This run uses the IHP SG13G2 PDK with a modified .lib file. The gates' delay, capacitance and power values were changed, so the results differ from those of the original IHP SG13G2. The other PDK files (.lef, .gds, wire RC) are unchanged.

==> src/rtl/md_pkg.sv <==
// Shared types and constants for the iterative RV32M multiply/divide unit.
// Optional build macro MD_DIV0_FAST_EN is consumed by mul_div_iter.sv.
package md_pkg;

  // M-extension operation codes, in funct3 order
  typedef enum logic [2:0] {
    MUL    = 3'd0,
    MULH   = 3'd1,
    MULHSU = 3'd2,
    MULHU  = 3'd3,
    DIV    = 3'd4,
    DIVU   = 3'd5,
    REM    = 3'd6,
    REMU   = 3'd7
  } md_op_t;

  // FSM state encoding, exported through the bus for observation
  typedef logic [1:0] md_state_t;
  localparam md_state_t ST_IDLE = 2'd0;
  localparam md_state_t ST_CALC = 2'd1;
  localparam md_state_t ST_FIX  = 2'd2;
  localparam md_state_t ST_DONE = 2'd3;

  localparam int MD_WIDTH = 32;
  localparam int MD_CNT_W = $clog2(MD_WIDTH) + 1;

  // Step counter width for an arbitrary operand width
  function automatic int md_cnt_w(input int width);
    return $clog2(width) + 1;
  endfunction

  // Upper half of the op code selects the divide family
  function automatic logic md_is_div(input md_op_t op);
    return op[2];
  endfunction

endpackage

==> src/rtl/mul_div_iter_if.sv <==
// ALU <-> multiply/divide unit bus.
// Handshake: start_i is sampled only while busy_o is low and flush_i is low;
// the operand fields are only meaningful in that cycle. The unit answers with
// a single-cycle done_o pulse, and result_o stays valid until the next
// accepted start. flush_i aborts an operation in flight without a done_o.
interface mul_div_iter_if #(
  parameter int WIDTH = 32
);
  logic                 start_i;
  logic                 flush_i;
  md_pkg::md_op_t       op_i;
  logic [WIDTH-1:0]     operator_1_c;
  logic [WIDTH-1:0]     operator_2_c;
  logic                 neg_1;
  logic                 neg_2;
  logic                 busy_o;
  logic                 done_o;
  logic [WIDTH-1:0]     result_o;
  md_pkg::md_state_t    state;

  modport master (
    output start_i, flush_i, op_i, operator_1_c, operator_2_c, neg_1, neg_2,
    input  busy_o, done_o, result_o, state
  );

  modport slave (
    input  start_i, flush_i, op_i, operator_1_c, operator_2_c, neg_1, neg_2,
    output busy_o, done_o, result_o, state
  );
endinterface

==> src/rtl/md_addsub.sv <==
// Adder/subtractor with borrow-out, shared by the multiply accumulate step
// and the divide trial subtraction.
module md_addsub #(
  parameter int WIDTH = 33
) (
  input  logic [WIDTH-1:0] a,
  input  logic [WIDTH-1:0] b,
  input  logic             sub,
  output logic [WIDTH-1:0] sum,
  output logic             borrow
);
  logic [WIDTH:0] full;

  // One extra bit catches the borrow of a - b
  always_comb begin
    full   = sub ? ({1'b0, a} - {1'b0, b}) : ({1'b0, a} + {1'b0, b});
    sum    = full[WIDTH-1:0];
    borrow = sub & full[WIDTH];
  end
endmodule

==> src/rtl/mul_div_iter.sv <==
// Iterative RV32M multiply/divide: 32-step shift-add multiply or restoring
// divide on operand magnitudes, sign re-applied in a FIX cycle.
// Build macro MD_DIV0_FAST_EN: when defined, a divide by zero jumps from IDLE
// straight to FIX with the restoring-division result preloaded.
module mul_div_iter
  import md_pkg::*;
#(
  parameter int WIDTH = 32
) (
  input logic            clk,
  input logic            rst,
  mul_div_iter_if.slave  bus
);
  localparam int CNT_W = md_cnt_w(WIDTH);
  localparam logic [CNT_W-1:0] CNT_ONE  = CNT_W'(1);
  localparam logic [CNT_W-1:0] CNT_LAST = CNT_W'(WIDTH - 1);

  md_state_t         state_q;
  logic [CNT_W-1:0]  cnt_q;
  logic [WIDTH-1:0]  hi_q;      // product high half / partial remainder
  logic [WIDTH-1:0]  lo_q;      // multiplier being consumed / quotient
  logic [WIDTH-1:0]  opa_q;     // multiplicand
  logic [WIDTH-1:0]  opb_q;     // divisor
  md_op_t            op_q;
  logic              neg1_q;
  logic              neg2_q;
  logic              div0_q;
  logic [WIDTH-1:0]  result_q;
  logic              done_q;

  logic [WIDTH:0]    as_a;
  logic [WIDTH:0]    as_b;
  logic              as_sub;
  logic [WIDTH:0]    as_sum;
  logic              as_borrow;
  logic [WIDTH-1:0]  hi_nxt;
  logic [WIDTH-1:0]  lo_nxt;
  logic [WIDTH-1:0]  fix_result;

  md_addsub #(.WIDTH(WIDTH + 1)) u_addsub (
    .a      (as_a),
    .b      (as_b),
    .sub    (as_sub),
    .sum    (as_sum),
    .borrow (as_borrow)
  );

  // Operand steering into the shared adder for the current step
  always_comb begin
    as_a   = '0;
    as_b   = '0;
    as_sub = 1'b0;
    if (md_is_div(op_q)) begin
      as_a   = {hi_q, lo_q[WIDTH-1]};
      as_b   = {1'b0, opb_q};
      as_sub = 1'b1;
    end else begin
      as_a   = {1'b0, hi_q};
      as_b   = lo_q[0] ? {1'b0, opa_q} : '0;
      as_sub = 1'b0;
    end
  end

  // Next accumulator value after one multiply or divide step
  always_comb begin
    hi_nxt = hi_q;
    lo_nxt = lo_q;
    if (md_is_div(op_q)) begin
      hi_nxt = as_borrow ? as_a[WIDTH-1:0] : as_sum[WIDTH-1:0];
      lo_nxt = {lo_q[WIDTH-2:0], ~as_borrow};
    end else begin
      hi_nxt = as_sum[WIDTH:1];
      lo_nxt = {as_sum[0], lo_q[WIDTH-1:1]};
    end
  end

  // Sign fix-up and output selection; the divide-by-zero quotient keeps
  // its all-ones value regardless of operand signs
  always_comb begin
    logic [2*WIDTH-1:0] prod;
    logic [2*WIDTH-1:0] prod_s;
    logic [WIDTH-1:0]   quot_s;
    logic [WIDTH-1:0]   rem_s;
    prod       = {hi_q, lo_q};
    prod_s     = (neg1_q ^ neg2_q) ? -prod : prod;
    quot_s     = ((neg1_q ^ neg2_q) && !div0_q) ? -lo_q : lo_q;
    rem_s      = neg1_q ? -hi_q : hi_q;
    fix_result = '0;
    case (op_q)
      MUL:                 fix_result = prod_s[WIDTH-1:0];
      MULH, MULHSU, MULHU: fix_result = prod_s[2*WIDTH-1:WIDTH];
      DIV, DIVU:           fix_result = quot_s;
      default:             fix_result = rem_s;
    endcase
  end

  // Control FSM and datapath registers
  always_ff @(posedge clk) begin
    if (rst) begin
      state_q  <= ST_IDLE;
      cnt_q    <= '0;
      hi_q     <= '0;
      lo_q     <= '0;
      opa_q    <= '0;
      opb_q    <= '0;
      op_q     <= MUL;
      neg1_q   <= 1'b0;
      neg2_q   <= 1'b0;
      div0_q   <= 1'b0;
      result_q <= '0;
      done_q   <= 1'b0;
    end else begin
      done_q <= 1'b0;
      case (state_q)
        ST_IDLE: begin
          if (bus.start_i && !bus.flush_i) begin
            opa_q  <= bus.operator_1_c;
            opb_q  <= bus.operator_2_c;
            op_q   <= bus.op_i;
            neg1_q <= bus.neg_1;
            neg2_q <= bus.neg_2;
            div0_q <= (bus.operator_2_c == '0);
            cnt_q  <= '0;
            hi_q   <= '0;
            lo_q   <= md_is_div(bus.op_i) ? bus.operator_1_c : bus.operator_2_c;
            state_q <= ST_CALC;
`ifdef MD_DIV0_FAST_EN
            // Preload what the restoring divider would converge to
            if (md_is_div(bus.op_i) && (bus.operator_2_c == '0)) begin
              hi_q    <= bus.operator_1_c;
              lo_q    <= '1;
              state_q <= ST_FIX;
            end
`endif
          end
        end
        ST_CALC: begin
          if (bus.flush_i) begin
            state_q <= ST_IDLE;
          end else begin
            hi_q  <= hi_nxt;
            lo_q  <= lo_nxt;
            cnt_q <= cnt_q + CNT_ONE;
            if (cnt_q == CNT_LAST) state_q <= ST_FIX;
          end
        end
        ST_FIX: begin
          if (bus.flush_i) begin
            state_q <= ST_IDLE;
          end else begin
            result_q <= fix_result;
            done_q   <= 1'b1;
            state_q  <= ST_DONE;
          end
        end
        default: state_q <= ST_IDLE;
      endcase
    end
  end

  assign bus.busy_o   = (state_q != ST_IDLE);
  assign bus.done_o   = done_q;
  assign bus.result_o = result_q;
  assign bus.state    = state_q;

endmodule

==> src/flat_wrapper.sv <==
// flat-port wrapper written by rule: the top's interface ports become plain ports
module mul_div_iter_flat import md_pkg::*;
#(
  parameter int WIDTH = 32
)
  (clk, rst, bus_start_i, bus_flush_i, bus_op_i, bus_operator_1_c, bus_operator_2_c, bus_neg_1, bus_neg_2, bus_busy_o, bus_done_o, bus_result_o, bus_state);
  mul_div_iter_if #(.WIDTH(WIDTH)) bus_i ();
  input logic clk;
  input logic rst;
  input wire logic [$bits(bus_i.start_i)-1:0] bus_start_i;
  input wire logic [$bits(bus_i.flush_i)-1:0] bus_flush_i;
  input wire logic [$bits(bus_i.op_i)-1:0] bus_op_i;
  input wire logic [$bits(bus_i.operator_1_c)-1:0] bus_operator_1_c;
  input wire logic [$bits(bus_i.operator_2_c)-1:0] bus_operator_2_c;
  input wire logic [$bits(bus_i.neg_1)-1:0] bus_neg_1;
  input wire logic [$bits(bus_i.neg_2)-1:0] bus_neg_2;
  output wire logic [$bits(bus_i.busy_o)-1:0] bus_busy_o;
  output wire logic [$bits(bus_i.done_o)-1:0] bus_done_o;
  output wire logic [$bits(bus_i.result_o)-1:0] bus_result_o;
  output wire logic [$bits(bus_i.state)-1:0] bus_state;
  assign bus_i.start_i = bus_start_i;
  assign bus_i.flush_i = bus_flush_i;
  assign bus_i.op_i = bus_op_i;
  assign bus_i.operator_1_c = bus_operator_1_c;
  assign bus_i.operator_2_c = bus_operator_2_c;
  assign bus_i.neg_1 = bus_neg_1;
  assign bus_i.neg_2 = bus_neg_2;
  assign bus_busy_o = bus_i.busy_o;
  assign bus_done_o = bus_i.done_o;
  assign bus_result_o = bus_i.result_o;
  assign bus_state = bus_i.state;
  mul_div_iter #(.WIDTH(WIDTH)) u_core (.clk(clk), .rst(rst), .bus(bus_i));
endmodule
==> config.mk <==
export PLATFORM = ihp-sg13g2
export DESIGN_NAME = mul_div_iter_flat
export DESIGN_NICKNAME = d
export VERILOG_FILES = /design/src/rtl/md_pkg.sv /design/src/rtl/mul_div_iter_if.sv /design/src/rtl/md_addsub.sv /design/src/rtl/mul_div_iter.sv /design/src/flat_wrapper.sv
export SDC_FILE = /design/constraint.sdc
export NUM_CORES = 1
export LEC_CHECK = 0
export BUFFER_PORTS_ARGS = -buffer_cell sg13g2_buf_4
export CORE_MARGIN = 24
export CORE_UTILIZATION = 40
export CTS_CLUSTER_DIAMETER = 80
export CTS_CLUSTER_SIZE = 5
export DETAILED_ROUTE_END_ITERATION = 10
export GPL_ROUTABILITY_DRIVEN = 0
export HOLD_SLACK_MARGIN = 0.08
export LIB_FILES = /design/modified/sg13g2_stdcell_typ_1p20V_25C.lib
export SETUP_SLACK_MARGIN = 0.2
export SLEW_MARGIN = 15
export SYNTH_ARGS = -nofsm -noshare
export SYNTH_HDL_FRONTEND = slang
export SYNTH_HIERARCHICAL = 1
export SYNTH_SLANG_ARGS = --single-unit
==> constraint.sdc <==
create_clock -name clk -period 7.13 [get_ports clk]
set_clock_uncertainty 0.15 [all_clocks]
set_input_delay 0.3565 -clock clk [delete_from_list [all_inputs] [get_ports clk]]
set_output_delay 0.3565 -clock clk [all_outputs]
set_load 0.03 [all_outputs]
==> ihp-sg13g2_excerpts/config.mk <==
# Some lines of ihp-sg13g2/config.mk
# The design's config.mk overrides what is set with ?=.
export DONT_USE_CELLS += \
sg13g2_lgcp_1 \
sg13g2_sighold \
sg13g2_slgcp_1 \
sg13g2_dfrbp_2
export MIN_ROUTING_LAYER    ?= Metal2
export MAX_ROUTING_LAYER    ?= Metal5
==> ihp-sg13g2_excerpts/tech.lef <==
# Some lines of ihp-sg13g2/lef/sg13g2_tech.lef
LAYER Metal2
  TYPE ROUTING ;
  DIRECTION VERTICAL ;
  PITCH 0.48 ;
  WIDTH 0.20 ;
END Metal2
LAYER Metal3
  TYPE ROUTING ;
  DIRECTION HORIZONTAL ;
  PITCH 0.42 ;
  WIDTH 0.20 ;
END Metal3
LAYER Metal4
  TYPE ROUTING ;
  DIRECTION VERTICAL ;
  PITCH 0.48 ;
  WIDTH 0.20 ;
END Metal4
LAYER Metal5
  TYPE ROUTING ;
  DIRECTION HORIZONTAL ;
  PITCH 0.42 ;
  WIDTH 0.20 ;
END Metal5
# Some lines of ihp-sg13g2/lef/sg13g2_stdcell.lef
SITE CoreSite
  CLASS CORE ;
  SIZE 0.48 BY 3.78 ;
END CoreSite
==> ihp-sg13g2_excerpts/setRC.tcl <==
# Some lines of ihp-sg13g2/setRC.tcl
# kohm/um and pF/um, for estimates until the routed wires are extracted.
set_layer_rc -layer Metal2 -resistance 2.53519E-03 -capacitance 1.69121E-04
set_layer_rc -layer Metal3 -resistance 1.54329E-03 -capacitance 1.82832E-04
set_layer_rc -layer Metal4 -resistance 6.31424E-04 -capacitance 1.66454E-04
set_layer_rc -layer Metal5 -resistance 6.84051E-04 -capacitance 8.57431E-05
set_wire_rc -signal -resistance 2.07259E-03 -capacitance 1.73072E-04
set_wire_rc -clock -resistance 2.48603E-03 -capacitance 1.44812E-04
==> ihp-sg13g2_excerpts/modified/cells.lib <==
/* Modified .lib (not the original IHP SG13G2 values) */
/* An excerpt, not the whole library; the values are the modified ones that the flow read. Cells:
   for some kinds of gate, the type with the most total area after synthesis of the first run. Some
   cells of the worst setup path after synthesis of the first run are included. Some of that path's
   arcs have their delay table, with only the index points near the path's slews and loads. Of an
   arc's conditions, only those that set its delay on the path are kept. Further tables are
   examples, with their first few index points only. Other cells, attributes and tables are omitted.
   */
/* /design/modified/sg13g2_stdcell_typ_1p20V_25C.lib (modified) */
library (sg13g2_stdcell_typ_1p20V_25C) {
  delay_model : table_lookup;
  capacitive_load_unit (1,pf);
  leakage_power_unit : "1pW";
  time_unit : "1ns";
  voltage_unit : "1V";
  nom_voltage : 1.2;
  power_lut_template (POWER_7x7ds1) {
    variable_1 : input_transition_time;
    variable_2 : total_output_net_capacitance;
  }
  lu_table_template (TIMING_DELAY_7x7ds1) {
    variable_1 : input_net_transition;
    variable_2 : total_output_net_capacitance;
  }
  power_lut_template (passive_POWER_7x1ds1) {
    variable_1 : input_transition_time;
  }
  cell (sg13g2_a21oi_1) {
    area : 9.072;
    cell_leakage_power : 226.664;
    pin (Y) {
      direction : "output";
      function : "!((A1*A2)+B1)";
      timing () {
        related_pin : "A2";
        timing_sense : negative_unate;
        timing_type : combinational;
        cell_fall (TIMING_DELAY_7x7ds1) {
          index_1 ("0.0186, 0.0966");
          index_2 ("0.001, 0.0234");
          values ( \
            "0.0441637, 0.139625", \
            "0.0732505, 0.177339" \
          );
        }
      }
      internal_power () {
        related_pin : "B1";
        rise_power (POWER_7x7ds1) {
          index_1 ("0.0186, 0.0966, 0.174");
          index_2 ("0.001, 0.0234, 0.039");
          values ( \
            "0.00171973, 0.00206285, 0.0020312", \
            "0.00167415, 0.00187201, 0.00190884", \
            "0.00179224, 0.00181331, 0.00185893" \
          );
        }
      }
    }
    pin (A1) {
      direction : "input";
      capacitance : 0.00379754;
      rise_capacitance : 0.00376226;
      fall_capacitance : 0.00383282;
    }
    pin (A2) {
      direction : "input";
      capacitance : 0.00384236;
      rise_capacitance : 0.00390073;
      fall_capacitance : 0.00378398;
    }
    pin (B1) {
      direction : "input";
      capacitance : 0.00362665;
      rise_capacitance : 0.00371549;
      fall_capacitance : 0.00353782;
    }
  }
  cell (sg13g2_and2_1) {
    area : 9.072;
    cell_leakage_power : 235.313;
    pin (X) {
      direction : "output";
      function : "(A*B)";
      timing () {
        related_pin : "A";
        timing_sense : positive_unate;
        timing_type : combinational;
        cell_rise (TIMING_DELAY_7x7ds1) {
          index_1 ("0.0186, 0.0966");
          index_2 ("0.001, 0.0234");
          values ( \
            "0.0994462, 0.202623", \
            "0.147731, 0.252368" \
          );
        }
      }
    }
    pin (A) {
      direction : "input";
      capacitance : 0.00366129;
      rise_capacitance : 0.00366389;
      fall_capacitance : 0.00365867;
    }
    pin (B) {
      direction : "input";
      capacitance : 0.00365201;
      rise_capacitance : 0.00372888;
      fall_capacitance : 0.00357515;
    }
  }
  cell (sg13g2_buf_1) {
    area : 7.2576;
    cell_leakage_power : 156.65;
    pin (X) {
      direction : "output";
      function : "A";
    }
    pin (A) {
      direction : "input";
      capacitance : 0.00319138;
      rise_capacitance : 0.00323275;
      fall_capacitance : 0.00315001;
    }
  }
  cell (sg13g2_buf_16) {
    area : 45.36;
    pin (X) {
      direction : "output";
      function : "A";
      timing () {
        related_pin : "A";
        timing_sense : positive_unate;
        timing_type : combinational;
        cell_fall (TIMING_DELAY_7x7ds1) {
          index_1 ("0.0186, 0.0966, 0.174");
          index_2 ("0.001, 0.3744");
          values ( \
            "0.0921594, 0.189158", \
            "0.146229, 0.245116", \
            "0.182129, 0.283998" \
          );
        }
      }
    }
    pin (A) {
      direction : "input";
      capacitance : 0.0240404;
      rise_capacitance : 0.0244435;
      fall_capacitance : 0.0236372;
    }
  }
  cell (sg13g2_dfrbpq_1) {
    area : 48.9888;
    cell_leakage_power : 1072.08;
    pin (Q) {
      direction : "output";
      function : "IQ";
      timing () {
        related_pin : "CLK";
        timing_sense : non_unate;
        timing_type : rising_edge;
        cell_fall (TIMING_DELAY_7x7ds1) {
          index_1 ("0.0186, 0.0966, 0.174");
          index_2 ("0.001, 0.0234");
          values ( \
            "0.152742, 0.207027", \
            "0.189975, 0.244384", \
            "0.215005, 0.269386" \
          );
        }
      }
    }
    pin (CLK) {
      direction : "input";
      capacitance : 0.00420991;
      rise_capacitance : 0.00451341;
      fall_capacitance : 0.00385583;
      internal_power () {
        rise_power (passive_POWER_7x1ds1) {
          index_1 ("0.0186, 0.0966, 0.174");
          values ( \
            "0.00729089, 0.00703593, 0.00705335" \
          );
        }
      }
    }
    pin (D) {
      direction : "input";
      capacitance : 0.00215782;
      rise_capacitance : 0.00214249;
      fall_capacitance : 0.00217317;
    }
    pin (RESET_B) {
      direction : "input";
      capacitance : 0.00773172;
      rise_capacitance : 0.00774682;
      fall_capacitance : 0.00771914;
    }
    ff (IQ,IQN) {
      clear : "RESET_B'";
      clocked_on : "CLK";
      next_state : "D";
    }
  }
  cell (sg13g2_inv_1) {
    area : 5.4432;
    cell_leakage_power : 115.926;
    pin (Y) {
      direction : "output";
      function : "!(A)";
      timing () {
        related_pin : "A";
        timing_sense : negative_unate;
        timing_type : combinational;
        cell_fall (TIMING_DELAY_7x7ds1) {
          index_1 ("0.0186, 0.0966, 0.174");
          index_2 ("0.0234, 0.039, 0.0648");
          values ( \
            "0.106779, 0.15778, 0.242018", \
            "0.174418, 0.230113, 0.316217", \
            "0.224805, 0.290335, 0.38459" \
          );
        }
      }
    }
    pin (A) {
      direction : "input";
      capacitance : 0.0031542;
      rise_capacitance : 0.00321112;
      fall_capacitance : 0.00309728;
    }
  }
  cell (sg13g2_mux2_1) {
    area : 18.144;
    cell_leakage_power : 369.509;
    pin (X) {
      direction : "output";
      function : "(!S*A0)+(S*A1)";
      timing () {
        related_pin : "A0";
        timing_sense : positive_unate;
        timing_type : combinational;
        cell_rise (TIMING_DELAY_7x7ds1) {
          index_1 ("0.0186, 0.0966");
          index_2 ("0.001, 0.0234, 0.039");
          values ( \
            "0.0699862, 0.132546, 0.171869", \
            "0.101446, 0.1643, 0.203709" \
          );
        }
      }
    }
    pin (A0) {
      direction : "input";
      capacitance : 0.00430985;
      rise_capacitance : 0.00437567;
      fall_capacitance : 0.00424402;
    }
    pin (A1) {
      direction : "input";
      capacitance : 0.00447115;
      rise_capacitance : 0.0045367;
      fall_capacitance : 0.0044056;
    }
    pin (S) {
      direction : "input";
      capacitance : 0.00782798;
      rise_capacitance : 0.00789971;
      fall_capacitance : 0.00775625;
    }
  }
  cell (sg13g2_nand2_1) {
    area : 7.2576;
    cell_leakage_power : 146.242;
    pin (Y) {
      direction : "output";
      function : "!(A*B)";
    }
    pin (A) {
      direction : "input";
      capacitance : 0.0041846;
      rise_capacitance : 0.00424508;
      fall_capacitance : 0.00412412;
    }
    pin (B) {
      direction : "input";
      capacitance : 0.00431827;
      rise_capacitance : 0.00448924;
      fall_capacitance : 0.00414729;
    }
  }
  cell (sg13g2_nand4_1) {
    area : 10.8864;
    pin (Y) {
      direction : "output";
      function : "!(A*B*C*D)";
      timing () {
        related_pin : "D";
        timing_sense : negative_unate;
        timing_type : combinational;
        cell_fall (TIMING_DELAY_7x7ds1) {
          index_1 ("0.174, 0.3294, 0.6408, 1.263");
          index_2 ("0.001, 0.0234");
          values ( \
            "0.193545, 0.479557", \
            "0.23331, 0.541643", \
            "0.28708, 0.646237", \
            "0.349946, 0.813261" \
          );
        }
      }
    }
    pin (A) {
      direction : "input";
      capacitance : 0.00416299;
      rise_capacitance : 0.00420858;
      fall_capacitance : 0.00411739;
    }
    pin (B) {
      direction : "input";
      capacitance : 0.00436499;
      rise_capacitance : 0.00450512;
      fall_capacitance : 0.00422485;
    }
    pin (C) {
      direction : "input";
      capacitance : 0.00439215;
      rise_capacitance : 0.00455071;
      fall_capacitance : 0.00423359;
    }
    pin (D) {
      direction : "input";
      capacitance : 0.00434904;
      rise_capacitance : 0.00452584;
      fall_capacitance : 0.00417226;
    }
  }
  cell (sg13g2_nor2_1) {
    area : 7.2576;
    cell_leakage_power : 149.262;
    pin (Y) {
      direction : "output";
      function : "!(A+B)";
    }
    pin (A) {
      direction : "input";
      capacitance : 0.00434817;
      rise_capacitance : 0.00430742;
      fall_capacitance : 0.00438893;
    }
    pin (B) {
      direction : "input";
      capacitance : 0.00417426;
      rise_capacitance : 0.00427966;
      fall_capacitance : 0.00406884;
    }
  }
  cell (sg13g2_nor4_2) {
    area : 21.7728;
    pin (Y) {
      direction : "output";
      function : "!(A+B+C+D)";
      timing () {
        related_pin : "B";
        timing_sense : negative_unate;
        timing_type : combinational;
        cell_rise (TIMING_DELAY_7x7ds1) {
          index_1 ("0.0186, 0.0966, 0.174");
          index_2 ("0.001, 0.0468");
          values ( \
            "0.160667, 0.575626", \
            "0.198976, 0.615941", \
            "0.223909, 0.648004" \
          );
        }
      }
    }
    pin (A) {
      direction : "input";
      capacitance : 0.0082352;
      rise_capacitance : 0.00814006;
      fall_capacitance : 0.00833032;
    }
    pin (B) {
      direction : "input";
      capacitance : 0.00817554;
      rise_capacitance : 0.00815073;
      fall_capacitance : 0.00820033;
    }
    pin (C) {
      direction : "input";
      capacitance : 0.00811105;
      rise_capacitance : 0.00815121;
      fall_capacitance : 0.00807088;
    }
    pin (D) {
      direction : "input";
      capacitance : 0.00791358;
      rise_capacitance : 0.00817771;
      fall_capacitance : 0.00764944;
    }
  }
  cell (sg13g2_o21ai_1) {
    area : 9.072;
    cell_leakage_power : 163.366;
    pin (Y) {
      direction : "output";
      function : "!((A1+A2)*B1)";
      timing () {
        related_pin : "B1";
        timing_sense : negative_unate;
        timing_type : combinational;
        when : "(!A1 * A2)";
        cell_fall (TIMING_DELAY_7x7ds1) {
          index_1 ("0.0186, 0.0966");
          index_2 ("0.001, 0.0234, 0.039");
          values ( \
            "0.0293112, 0.120404, 0.182098", \
            "0.049266, 0.158309, 0.220931" \
          );
        }
      }
      internal_power () {
        related_pin : "B1";
        rise_power (POWER_7x7ds1) {
          index_1 ("0.0186, 0.0966, 0.174");
          index_2 ("0.001, 0.0234, 0.039");
          values ( \
            "0.00144996, 0.00188966, 0.00188313", \
            "0.00131865, 0.00168758, 0.00172094", \
            "0.0014456, 0.00156373, 0.00168047" \
          );
        }
      }
    }
    pin (A1) {
      direction : "input";
      capacitance : 0.00350641;
      rise_capacitance : 0.00360275;
      fall_capacitance : 0.00341008;
    }
    pin (A2) {
      direction : "input";
      capacitance : 0.00347422;
      rise_capacitance : 0.00366864;
      fall_capacitance : 0.00327981;
    }
    pin (B1) {
      direction : "input";
      capacitance : 0.00333802;
      rise_capacitance : 0.0034316;
      fall_capacitance : 0.00324443;
    }
  }
  cell (sg13g2_or4_1) {
    area : 14.5152;
    cell_leakage_power : 165.065;
    pin (X) {
      direction : "output";
      function : "(A+B+C+D)";
      timing () {
        related_pin : "A";
        timing_sense : positive_unate;
        timing_type : combinational;
        cell_rise (TIMING_DELAY_7x7ds1) {
          index_1 ("0.0186, 0.0966, 0.174");
          index_2 ("0.001, 0.0234, 0.039");
          values ( \
            "0.0844375, 0.171489, 0.22672", \
            "0.138288, 0.225148, 0.280397", \
            "0.175499, 0.263902, 0.318951" \
          );
        }
      }
    }
    pin (A) {
      direction : "input";
      capacitance : 0.00328657;
      rise_capacitance : 0.0033033;
      fall_capacitance : 0.00326984;
    }
    pin (B) {
      direction : "input";
      capacitance : 0.00317138;
      rise_capacitance : 0.00321596;
      fall_capacitance : 0.00312682;
    }
    pin (C) {
      direction : "input";
      capacitance : 0.00312978;
      rise_capacitance : 0.00319452;
      fall_capacitance : 0.00306504;
    }
    pin (D) {
      direction : "input";
      capacitance : 0.00302551;
      rise_capacitance : 0.00315794;
      fall_capacitance : 0.00289307;
    }
  }
  cell (sg13g2_tiehi) {
    area : 7.2576;
    cell_leakage_power : 103.938;
    pin (L_HI) {
      direction : "output";
      function : "1";
    }
  }
  cell (sg13g2_xnor2_1) {
    area : 14.5152;
    cell_leakage_power : 264.883;
    pin (Y) {
      direction : "output";
      function : "!(A^B)";
      timing () {
        related_pin : "A";
        timing_sense : non_unate;
        timing_type : combinational;
        cell_rise (TIMING_DELAY_7x7ds1) {
          index_1 ("0.0186, 0.0966, 0.174");
          index_2 ("0.001, 0.0234");
          values ( \
            "0.0484125, 0.165909", \
            "0.0729246, 0.194539", \
            "0.088152, 0.219267" \
          );
        }
      }
    }
    pin (A) {
      direction : "input";
      capacitance : 0.00674615;
      rise_capacitance : 0.00678598;
      fall_capacitance : 0.00670632;
    }
    pin (B) {
      direction : "input";
      capacitance : 0.00610597;
      rise_capacitance : 0.00613153;
      fall_capacitance : 0.00608041;
    }
  }
}
(results with the modified .lib)
Use of the excerpt's cells after synthesis of the first run
- cells by type (cell ; number ; area of all instances (um2)):
    dfrbpq_1 ; 175 ; 8573.0
    a21oi_1 ; 301 ; 2730.7
    o21ai_1 ; 241 ; 2186.4
    buf_1 ; 260 ; 1887.0
    nand2_1 ; 256 ; 1857.9
    nor2_1 ; 234 ; 1698.3
    xnor2_1 ; 109 ; 1582.2
    mux2_1 ; 40 ; 725.8
    inv_1 ; 87 ; 473.6
    nand4_1 ; 37 ; 402.8
    and2_1 ; 34 ; 308.4
    nor4_2 ; 14 ; 304.8
    or4_1 ; 19 ; 275.8
    buf_16 ; 2 ; 90.7
    tiehi ; 1 ; 7.3
    types not in the excerpt (24) ; 730 ; 8224.8
    all cells ; 2540 ; 31329.4

Worst setup path after synthesis of the first run, arc by arc
Ideal clock, no wire load.
- path type: register to register
- launch clock arrival: 0.0000 ns
- arc by arc (cell ; timing arc ; edges ; input slew (ns) ; output load (pF) ; arc delay (ns) ; output arrival (ns)):
    dfrbpq_1 ; CLK -> Q ; rise -> fall ; 0.0000 ; 0.0095 ; 0.1644 ; 0.1644
    buf_1 ; A -> X ; fall -> fall ; 0.0384 ; 0.0368 ; 0.2140 ; 0.3784
    buf_1 ; A -> X ; fall -> fall ; 0.1750 ; 0.0324 ; 0.2686 ; 0.6470
    buf_1 ; A -> X ; fall -> fall ; 0.1579 ; 0.0405 ; 0.2882 ; 0.9352
    buf_2 ; A -> X ; fall -> fall ; 0.1925 ; 0.0359 ; 0.2554 ; 1.1906
    buf_1 ; A -> X ; fall -> fall ; 0.1024 ; 0.0394 ; 0.2622 ; 1.4528
    a22oi_1 ; A1 -> Y ; fall -> rise ; 0.1868 ; 0.0032 ; 0.1164 ; 1.5691
    inv_1 ; A -> Y ; rise -> fall ; 0.0866 ; 0.0236 ; 0.1666 ; 1.7357
    buf_16 ; A -> X ; fall -> fall ; 0.1299 ; 0.0452 ; 0.1735 ; 1.9092
    nor4_2 ; B -> Y ; fall -> rise ; 0.0416 ; 0.0263 ; 0.4013 ; 2.3105
    nand4_1 ; D -> Y ; rise -> fall ; 0.4271 ; 0.0050 ; 0.3081 ; 2.6186
    buf_4 ; A -> X ; fall -> fall ; 0.1856 ; 0.0329 ; 0.2196 ; 2.8382
    [... 10 more ...] ; n/a ; n/a ; n/a ; n/a ; n/a ; n/a
    a221oi_1 ; A1 -> Y ; rise -> fall ; 0.1132 ; 0.0083 ; 0.1296 ; 4.7645
    nor4_2 ; A -> Y ; fall -> rise ; 0.1089 ; 0.0267 ; 0.4439 ; 5.2084
    nor2_1 ; B -> Y ; rise -> fall ; 0.4269 ; 0.0034 ; 0.1378 ; 5.3462
    o21ai_1 ; A1 -> Y ; fall -> rise ; 0.1168 ; 0.0039 ; 0.1165 ; 5.4626
    a21oi_1 ; A2 -> Y ; rise -> fall ; 0.0814 ; 0.0063 ; 0.0918 ; 5.5544
    buf_1 ; A -> X ; fall -> fall ; 0.0799 ; 0.0361 ; 0.2384 ; 5.7929
    buf_1 ; A -> X ; fall -> fall ; 0.1724 ; 0.0402 ; 0.2932 ; 6.0861
    nand2_1 ; B -> Y ; fall -> rise ; 0.1915 ; 0.0034 ; 0.1217 ; 6.2078
    o21ai_1 ; B1 -> Y ; rise -> fall ; 0.0903 ; 0.0037 ; 0.0606 ; 6.2684
    a221oi_1 ; B1 -> Y ; fall -> rise ; 0.0563 ; 0.0037 ; 0.1342 ; 6.4026
    a21oi_1 ; B1 -> Y ; rise -> fall ; 0.1260 ; 0.0041 ; 0.0607 ; 6.4633
    nor2_1 ; B -> Y ; fall -> rise ; 0.0857 ; 0.0021 ; 0.0943 ; 6.5576
- arrival time: 6.5576 ns
- required time: 6.8432 ns
- path slack: 0.2856 ns

(results with the modified .lib)
==> results of run 1 <==
[metal layers]
metal / part of all wire (%) / GRT usage, %
Metal4: 7.9 / 0.808
Metal2: 49 / 26.2
Metal3: 43 / 16.4
Metal5: 0.13 / 0
[power by group through the flow]
| stage | registers [mW] | logic [mW] | clock network [mW] |
|---|---|---|---|
| floorplan | 0.928 | 0.890 | 0 |
| global placement | 0.960 | 1.06 | 0 |
| detailed placement | 0.961 | 1.08 | 0 |
| CTS | 0.951 | 1.11 | 1.50 |
| global route | 0.955 | 1.25 | 1.55 |
| finish | 0.951 | 1.14 | 1.49 |
[worst reg2reg max path, delay by kind of cell (launching register included)]
family | cells | stage delay (ns)
compound gates | 11 | 1.68
buf+inv | 7 | 2.05
flops | 1 | 0.22
simple gates | 11 | 2.16
[cell usage after synthesis, types with 67 or more instances]
master / instances / area, um^2
nand2_1: 256 / 1860
nor2b_1: 89 / 807
o21ai_1: 241 / 2190
inv_1: 87 / 474
xnor2_1: 109 / 1580
nor2_1: 234 / 1700
a22oi_1: 92 / 998
a221oi_1: 107 / 1550
buf_1: 260 / 1890
a21oi_1: 301 / 2730
nor3_1: 67 / 608
dfrbpq_1: 175 / 8570
[logic make-up (layout without fill, tap and decap cells)]
| kind of cell | count (synthesis) | in the layout |
|---|---|---|
| simple gates | 989 | 989 |
| compound gates | 769 | 769 |
| buf+inv | 401 | 633 |
| flops | 175 | 175 |
| xor+xnor | 164 | 164 |
| mux | 40 | 40 |
| other cells | 2 | 177 |
[repair_timing]
item                                   4_1_cts  5_1_grt
setup buffers                                0        9
setup endpoints to repair                    0       33
resized for setup                            0       17
endpoints found under the hold margin       72       22
hold buffers                                69        1
[path summary, 6_finish.rpt]
kind | startpoint | end | slack [ns]
setup / recovery | u_core/op_q[2] | u_core/hi_q[31] | 0.72
hold / removal | u_core/cnt_q[4] | u_core/cnt_q[4] | 0.19
setup reg to reg | u_core/op_q[2] | u_core/hi_q[31] | 0.72
hold reg to reg | u_core/cnt_q[4] | u_core/cnt_q[4] | 0.19
[registers in the layout, summed over array words and instances (netlist names)]
signal,cells
u_core/op_q,3
u_core/cnt_q,6
u_core/opa_q,32
u_core/hi_q,32
u_core/div0_q,1
u_core/neg1_q,1
u_core/bus.done_o,1
u_core/bus.state,2
u_core/opb_q,32
u_core/lo_q,32
u_core/bus.result_o,32
u_core/neg2_q,1
[layout by cell type, fill, tap and decap left out, types with 16 or more instances in the layout]
cell / n
nor2_1: 234
nand3_1: 57
dfrbpq_1: 175
or4_1: 19
nand2_1: 256
or3_1: 20
xnor2_1: 109
mux2_1: 40
nand2b_1: 57
inv_1: 87
buf_1: 282
dlygate4sd3_1: 70
nand4_1: 37
buf_4: 111
nor3_1: 67
nor2b_1: 89
nor4_2: 16
a221oi_1: 107
and2_1: 33
nor4_1: 33
a21o_1: 26
o21ai_1: 241
buf_2: 33
nand3b_1: 17
buf_16: 49
or2_1: 28
a21oi_1: 300
tiehi: 175
a22oi_1: 92
xor2_1: 55
[area by class of cell]
| class | instances | area, um^2 | area share (%) |
|---|---|---|---|
| inverter | 87 | 474 | 1.27 |
| clock buffer | 64 | 2360 | 6.31 |
| tie | 177 | 1280 | 3.44 |
| multi-input combinational | 1962 | 19700 | 52.7 |
| timing repair buffer | 482 | 4990 | 13.3 |
| sequential | 175 | 8570 | 22.9 |
==> results.toml, run 1 <==
[setup_path]
cp.arrival_ns = 6.63
slowest_delay_ns = 0.41
crit_path_end_kind = "flip-flop"
cp_max_fo = 8
cpMostUsedCell = "buf_1"
reg2reg_depth = 29
worst-path-stages = 29
critical_path_buf_inv_count = 7
cp-start-kind = "flip-flop"
crit_slowest_cell = "nor4_2"
path_class = "flip-flop to flip-flop"
worstPathRequired_ns = 7.36
crit_family = "simple AND/OR/NAND/NOR gates"

[sta]
slew_headroom_pct = 50.2
timing.hold.ws_ns = 0.189
drv_fanout = 1
period_needed_ns = 6.41
rsz0062_at_grt = "no"
maxSlewViolCount = 0
setup_viol = 0
worst_slew_pin_slew_ns = 1.25
tns_ns = 0
timing.fmax_mhz = 156
period_share_pct = 89.8
hold_viol_final = 0
setup_slack_ns = 0.725

[synth]
ys_types = 39
ys_ff_latch = 175
synth_compound_area_share_pct = 25.0
synth_comb_area_leader = "simple AND/OR/NAND/NOR gates"
ys_seq_area_share_pct = 27.4
syn-cell-area_um2 = 31300
synthXorXnorAreaFrac_pct = 7.60
syn_inst = 2540
synth.area.mux_share_pct = 2.32
yosys_warnings = 5
synth-simple-area-share_pct = 27.9
synth_flop_cell = "dfrbpq_1"
syn_area_per_cell_um2 = 12.3

[route]
route.metal3.wl_um = 38100
ant_nets = 0
dr.pass1.iters = 5
wl_metal4_um = 6950
wl_um = 88100
avgViaCountPerCell = 6.80
drc = 0
drt-initial-drc-count = 1755
dr_total_vias = 20100
route.detailed.wl_per_inst_um = 29.9
wirelength_metal2_um = 43000

[pwr]
internal_power_mw = 2.27
clkPwrFrac_pct = 41.5
finalPower_mw = 3.58
vdd_drop_max_uv = 2590
p_sw_mw = 1.31
p_per_area_nw_per_um2 = 95.8
power_frac_seq_pct = 26.6
combPwrFrac_pct = 31.9
p_sw_share_pct = 36.6
leakage_nw = 4750

[place]
pre_cts_slack_ns = 0.480
io_buffers = 108
place_hpwl_um = 71200
place_area_um2 = 33700
numPlacedInstances = 2804

[floorplan]
num_tap_cells = 0
initial_core_util_pct = 40.6
die_y_um = 328
fp.dieW_um = 328
num_rows = 73
io-pin-count = 109
core-area_um2 = 77200
die-area_um2 = 108000

[layout]
fin_util_pct = 48.4
fillCellCount = 4670
drive_above_1_share_pct = 7.47
finalNetCount = 3007
antenna_cells = 0
final_cell_count_no_fill = 2947
syn2layout_area_growth_pct = 19.3
design_area_um2 = 37400

[global_route]
grt_overflow = 0
grt_usage_pct = 10.6
antenna_found_initial = 0
grt_max_degree = 17
grt_pass1_vias = 19000
grt_pass1_wl_um = 134000

[clock_network]
root_buffer = "buf_16"
clk_pin_slew_ns = 0.04
cts_buffer_depth = 3
clk_latency_ns = 0.56
cts_tree = "built"
h-tree-depth = 5
cts_inserted_buffers = 49
numClockSinks = 175

[hold_path]
holdPathStages = 2
hp-class = "flip-flop to flip-flop"

[outcome]
status = "complete, but fails checks"
violations = "fanout limit"

[job]
maxCapViolCount = 0
(Power assumes the default switching activity.)
==> run 2, diff against run 1 <==
- CORE_ASPECT_RATIO: unset -> 1.25
(results with the modified .lib)
==> results.toml, run 2 (synthesized netlist as in run 1, its figures left out) <==
[layout]
multi_input_area_um2 = 19700
antenna_cells = 0
regArea_um2 = 8570
fillCellCount = 4680
layout_commonest_cell = "a21oi_1"
layout_common_cells = "a21oi_1 (300), buf_1 (291), nand2_1 (256), o21ai_1 (241), nor2_1 (234)"
design_area_um2 = 37300
syn2layout_area_growth_pct = 19.2
drive_above_1_share_pct = 7.16
finalNetCount = 3005
fin_util_pct = 48.2

[floorplan]
die_y_um = 361
num_rows = 82
io-pin-count = 109
fp.dieW_um = 298
num_tap_cells = 0
initial_core_util_pct = 40.4
core-area_um2 = 77500
die-area_um2 = 108000

[route]
wl_um = 88400
drt-initial-drc-count = 1854
dr_total_vias = 20400
avgViaCountPerCell = 6.91
drc = 0
ant_nets = 0
route.detailed.wl_per_inst_um = 30.0
dr.pass1.iters = 7

[clock_network]
clk_latency_ns = 0.54
cts_inserted_buffers = 49
clk_pin_slew_ns = 0.04
cts_buffer_depth = 3
numClockSinks = 175
root_buffer = "buf_16"
cts_tree = "built"
h-tree-depth = 5

[global_route]
grt_overflow = 0
grt_pass1_wl_um = 132000
grt_usage_pct = 10.5
antenna_found_initial = 0
grt_max_degree = 17
grt_pass1_vias = 18400

[hold_path]
hold_start = "u_core/opb_q[26]"
holdPathStages = 2
hp-class = "flip-flop to flip-flop"

[sta]
timing.fmax_mhz = 154
worst_slew_pin_slew_ns = 0.994
period_needed_ns = 6.50
rsz0062_at_grt = "no"
maxSlewViolCount = 0
timing.hold.ws_ns = 0.193
slew_headroom_pct = 60.3
tns_ns = 0
period_share_pct = 91.2
drv_fanout = 1
hold_viol_final = 0
setup_viol = 0

[place]
place_area_um2 = 33700
place_hpwl_um = 70900
io_buffers = 108

[setup_path]
reg2reg_from = "u_core/op_q[2]"
crit_slowest_cell = "nor4_1"
slowest_delay_ns = 0.51
critical_path_buf_inv_count = 6
worst-path-stages = 31
cp.arrival_ns = 6.76
crit_family = "compound AO/OA/AOI/OAI gates"
cp-start-kind = "flip-flop"
worstPathRequired_ns = 7.39
cp_max_fo = 8
cp-startpoint = "u_core/op_q[2]"
cpMostUsedCell = "o21ai_1"
crit_path_end_kind = "flip-flop"
path_class = "flip-flop to flip-flop"
reg2reg_depth = 31

[pwr]
p_per_area_nw_per_um2 = 96.4
vdd_drop_max_uv = 4650
leakage_nw = 4790
finalPower_mw = 3.60

[outcome]
violations = "fanout limit"
status = "complete, but fails checks"

[job]
maxCapViolCount = 0
==> run 2: layout make-up <==
| type | instances | share of cell area, % |
|---|---|---|
| sequential | 175 | 23.0 |
| tie | 177 | 3.44 |
| multi-input combinational | 1962 | 52.8 |
| timing repair buffer | 480 | 13.2 |
| clock buffer | 64 | 6.32 |
| inverter | 87 | 1.27 |
==> run 2: tightest hold or removal path, stage by stage (launching register included) <==
cell      delay (ns)
dfrbpq_1        0.18
nand2_1         0.06
a21oi_1         0.06
==> run 2: worst paths after layout <==
kind / to / slack [ns]
min: u_core/opb_q[26] / 0.19
max: u_core/hi_q[29] / 0.63
min reg2reg: u_core/opb_q[26] / 0.19
max reg2reg: u_core/hi_q[29] / 0.63
==> run 2: power by group <==
group | switching [mW] | internal, mW | total (mW)
clock | 0.528 | 0.956 | 1.49
combinational | 0.765 | 0.401 | 1.17
sequential | 0.0381 | 0.909 | 0.947
==> run 2: what timing repair did <==
action | in CTS | in global routing
setup endpoints to repair | 0 | 23
hold buffers | 70 | 0
setup buffers | 0 | 6
endpoints found under the hold margin | 69 | 0
resized for setup | 0 | 15
==> run 2: per-layer routing <==
| metal | vias up | routed length [um] | global-route usage, % |
|---|---|---|---|
| Metal2 | 9488 | 43400 | 27.8 |
| Metal3 | 1234 | 35300 | 14.5 |
| Metal1 | 9614 | - | - |
| Metal4 | 15 | 9690 | 1.01 |
| Metal5 | - | 87 | 0 |
==> run 2: metrics by stage <==
step | instances | setup WS [ns]
2_1_floorplan | 2715 | 0.286
3_3_place_gp | 2805 | 0.469
3_5_place_dp | 2805 | 0.317
4_1_cts | 2939 | 0.293
5_1_grt | 2945 | 0.253
6_report | 2945 | 0.629
==> run 3, diff against run 2 <==
- PLACE_DENSITY: unset -> 0.62
- clock period: 7.13 -> 7.25 ns (I/O delays scaled with it)
(results with the modified .lib)
==> results.toml, run 3 (synthesized netlist as in run 1, its figures left out) <==
[global_route]
top_usage_layer = "Metal2"
grt_max_degree = 17
grt_pass1_wl_um = 134000
metal2_usage_pct = 28.3
metal3_usage_pct = 14.8
antenna_found_initial = 0
gr-usage-metal4_pct = 0.809
grt_pass1_vias = 18500
grt_usage_pct = 10.6
grt_overflow = 0

[place]
io_buffers = 108
place_area_um2 = 33700
pre_cts_slack_ns = 0.307
place_hpwl_um = 71700

[layout]
fin_util_pct = 48.4
antenna_cells = 0
layout_common_cells = "buf_1 (304), a21oi_1 (300), nand2_1 (256), o21ai_1 (241), nor2_1 (234)"
layout_commonest_cell = "buf_1"
drive_above_1_share_pct = 7.45
syn2layout_area_growth_pct = 19.7
finalNetCount = 3027
design_area_um2 = 37500

[sta]
period_needed_ns = 6.64
drv_fanout = 1
setup_viol = 0
period_share_pct = 91.6
maxSlewViolCount = 0
hold_viol_final = 0
tns_ns = 0
rsz0062_at_grt = "no"
slew_headroom_pct = 48.9
timing.fmax_mhz = 151
setup_slack_ns = 0.607
worst_slew_pin_slew_ns = 1.28

[setup_path]
crit_path_end_kind = "flip-flop"
worstPathRequired_ns = 7.48
endpoint = "u_core/hi_q[30]"
r2r_slack_ns = 0.61
reg2reg_from = "u_core/lo_q[0]"
r2r_end = "u_core/hi_q[30]"
cp-startpoint = "u_core/lo_q[0]"
cp.arrival_ns = 6.87
reg2reg_depth = 29
slowest_delay_ns = 0.61
cp_max_fo = 8
cp-start-kind = "flip-flop"
path_class = "flip-flop to flip-flop"
crit_slowest_cell = "nor4_2"

[clock_network]
clk_pin_slew_ns = 0.04
cts_inserted_buffers = 49
h-tree-depth = 5
clk_latency_ns = 0.53
numClockSinks = 175
cts_buffer_depth = 3
root_buffer = "buf_16"
cts_tree = "built"

[pwr]
leakage_nw = 4760
vdd_drop_max_uv = 8010
p_per_area_nw_per_um2 = 94.6
p_sw_share_pct = 36.9
combPwrFrac_pct = 32.7
p_sw_mw = 1.31
internal_power_mw = 2.23
clkPwrFrac_pct = 41.0
finalPower_mw = 3.55
power_frac_seq_pct = 26.3

[floorplan]
io-pin-count = 109
num_tap_cells = 0
fp.dieW_um = 298
die-area_um2 = 108000
die_y_um = 361
num_rows = 82
core-area_um2 = 77500
initial_core_util_pct = 40.4

[route]
dr_total_vias = 20100
drc = 0
route.detailed.wl_per_inst_um = 30.2
avgViaCountPerCell = 6.77
ant_nets = 0
dr.pass1.iters = 5
drt-initial-drc-count = 1764
wl_um = 89600

[job]
maxCapViolCount = 0

[outcome]
status = "complete, but fails checks"
violations = "fanout limit"

[hold_path]
hp-class = "flip-flop to flip-flop"
[run 3: cell types whose count changed in the layout (fill, tap and decap cells not counted), sizes merged]
cell,before,now
dlygate4sd3,70,69
buf,474,497
[run 3: worst max-delay path: cells and delay by family (launching register included)]
kind / cells / cell delay (ns)
AO/OA/AOI/OAI: 10 / 1.32
flip-flops: 1 / 0.29
buffers and inverters: 5 / 1.28
AND/OR/NAND/NOR: 14 / 3.49
[run 3: per-stage QoR]
stage | hold slack, ns | cells
floorplan | 0.153 | 2715
global placement | 0.166 | 2805
detailed placement | 0.173 | 2805
CTS | 0.185 | 2938
global route | 0.206 | 2967
finish | 0.184 | 2967
[run 3: final cells by class]
cell class,count,area [um^2]
Clock buffer,64,2360
Fill cell,4715,40000
Inverter,87,475
Multi-Input combinational cell,1962,19700
Sequential cell,175,8570
Tie cell,177,1280
Timing Repair Buffer,502,5110
[run 3: routing by layer]
layer / share of wire [%] / wire [um] / vias up
Metal1: - / - / 9670
Metal2: 52 / 46300 / 9374
Metal3: 40 / 35600 / 1018
Metal4: 8.5 / 7640 / 10
Metal5: 0.078 / 70 / -
[run 3: timing repair]
item	in CTS	in global routing
endpoints found under the setup margin	0	33
hold buffers	69	0
resized for setup	0	22
endpoints found under the hold margin	69	0
setup buffers	0	29
[run 3: worst min-delay path by stage]
stage                           from          endpoint  slack, ns  cells past startpoint
finish               u_core/cnt_q[4]   u_core/cnt_q[4]       0.18                      2
global route        u_core/opa_q[26]  u_core/opa_q[26]       0.21                      2
CTS                  u_core/cnt_q[4]   u_core/cnt_q[4]       0.18                      2
detailed placement   u_core/cnt_q[4]   u_core/cnt_q[4]       0.17                      2
global placement     u_core/cnt_q[4]   u_core/cnt_q[4]       0.17                      2
floorplan            u_core/cnt_q[4]   u_core/cnt_q[4]       0.15                      2
[run 3: power groups by stage]
stage                     registers, mW  logic (mW)  clock network [mW]
after floorplan                   0.913       0.875                   0
after global placement            0.942        1.07                   0
after detailed placement          0.942        1.09                   0
final                             0.933        1.16                1.46
after CTS                         0.933        1.12                1.47
after global routing              0.937        1.26                1.51
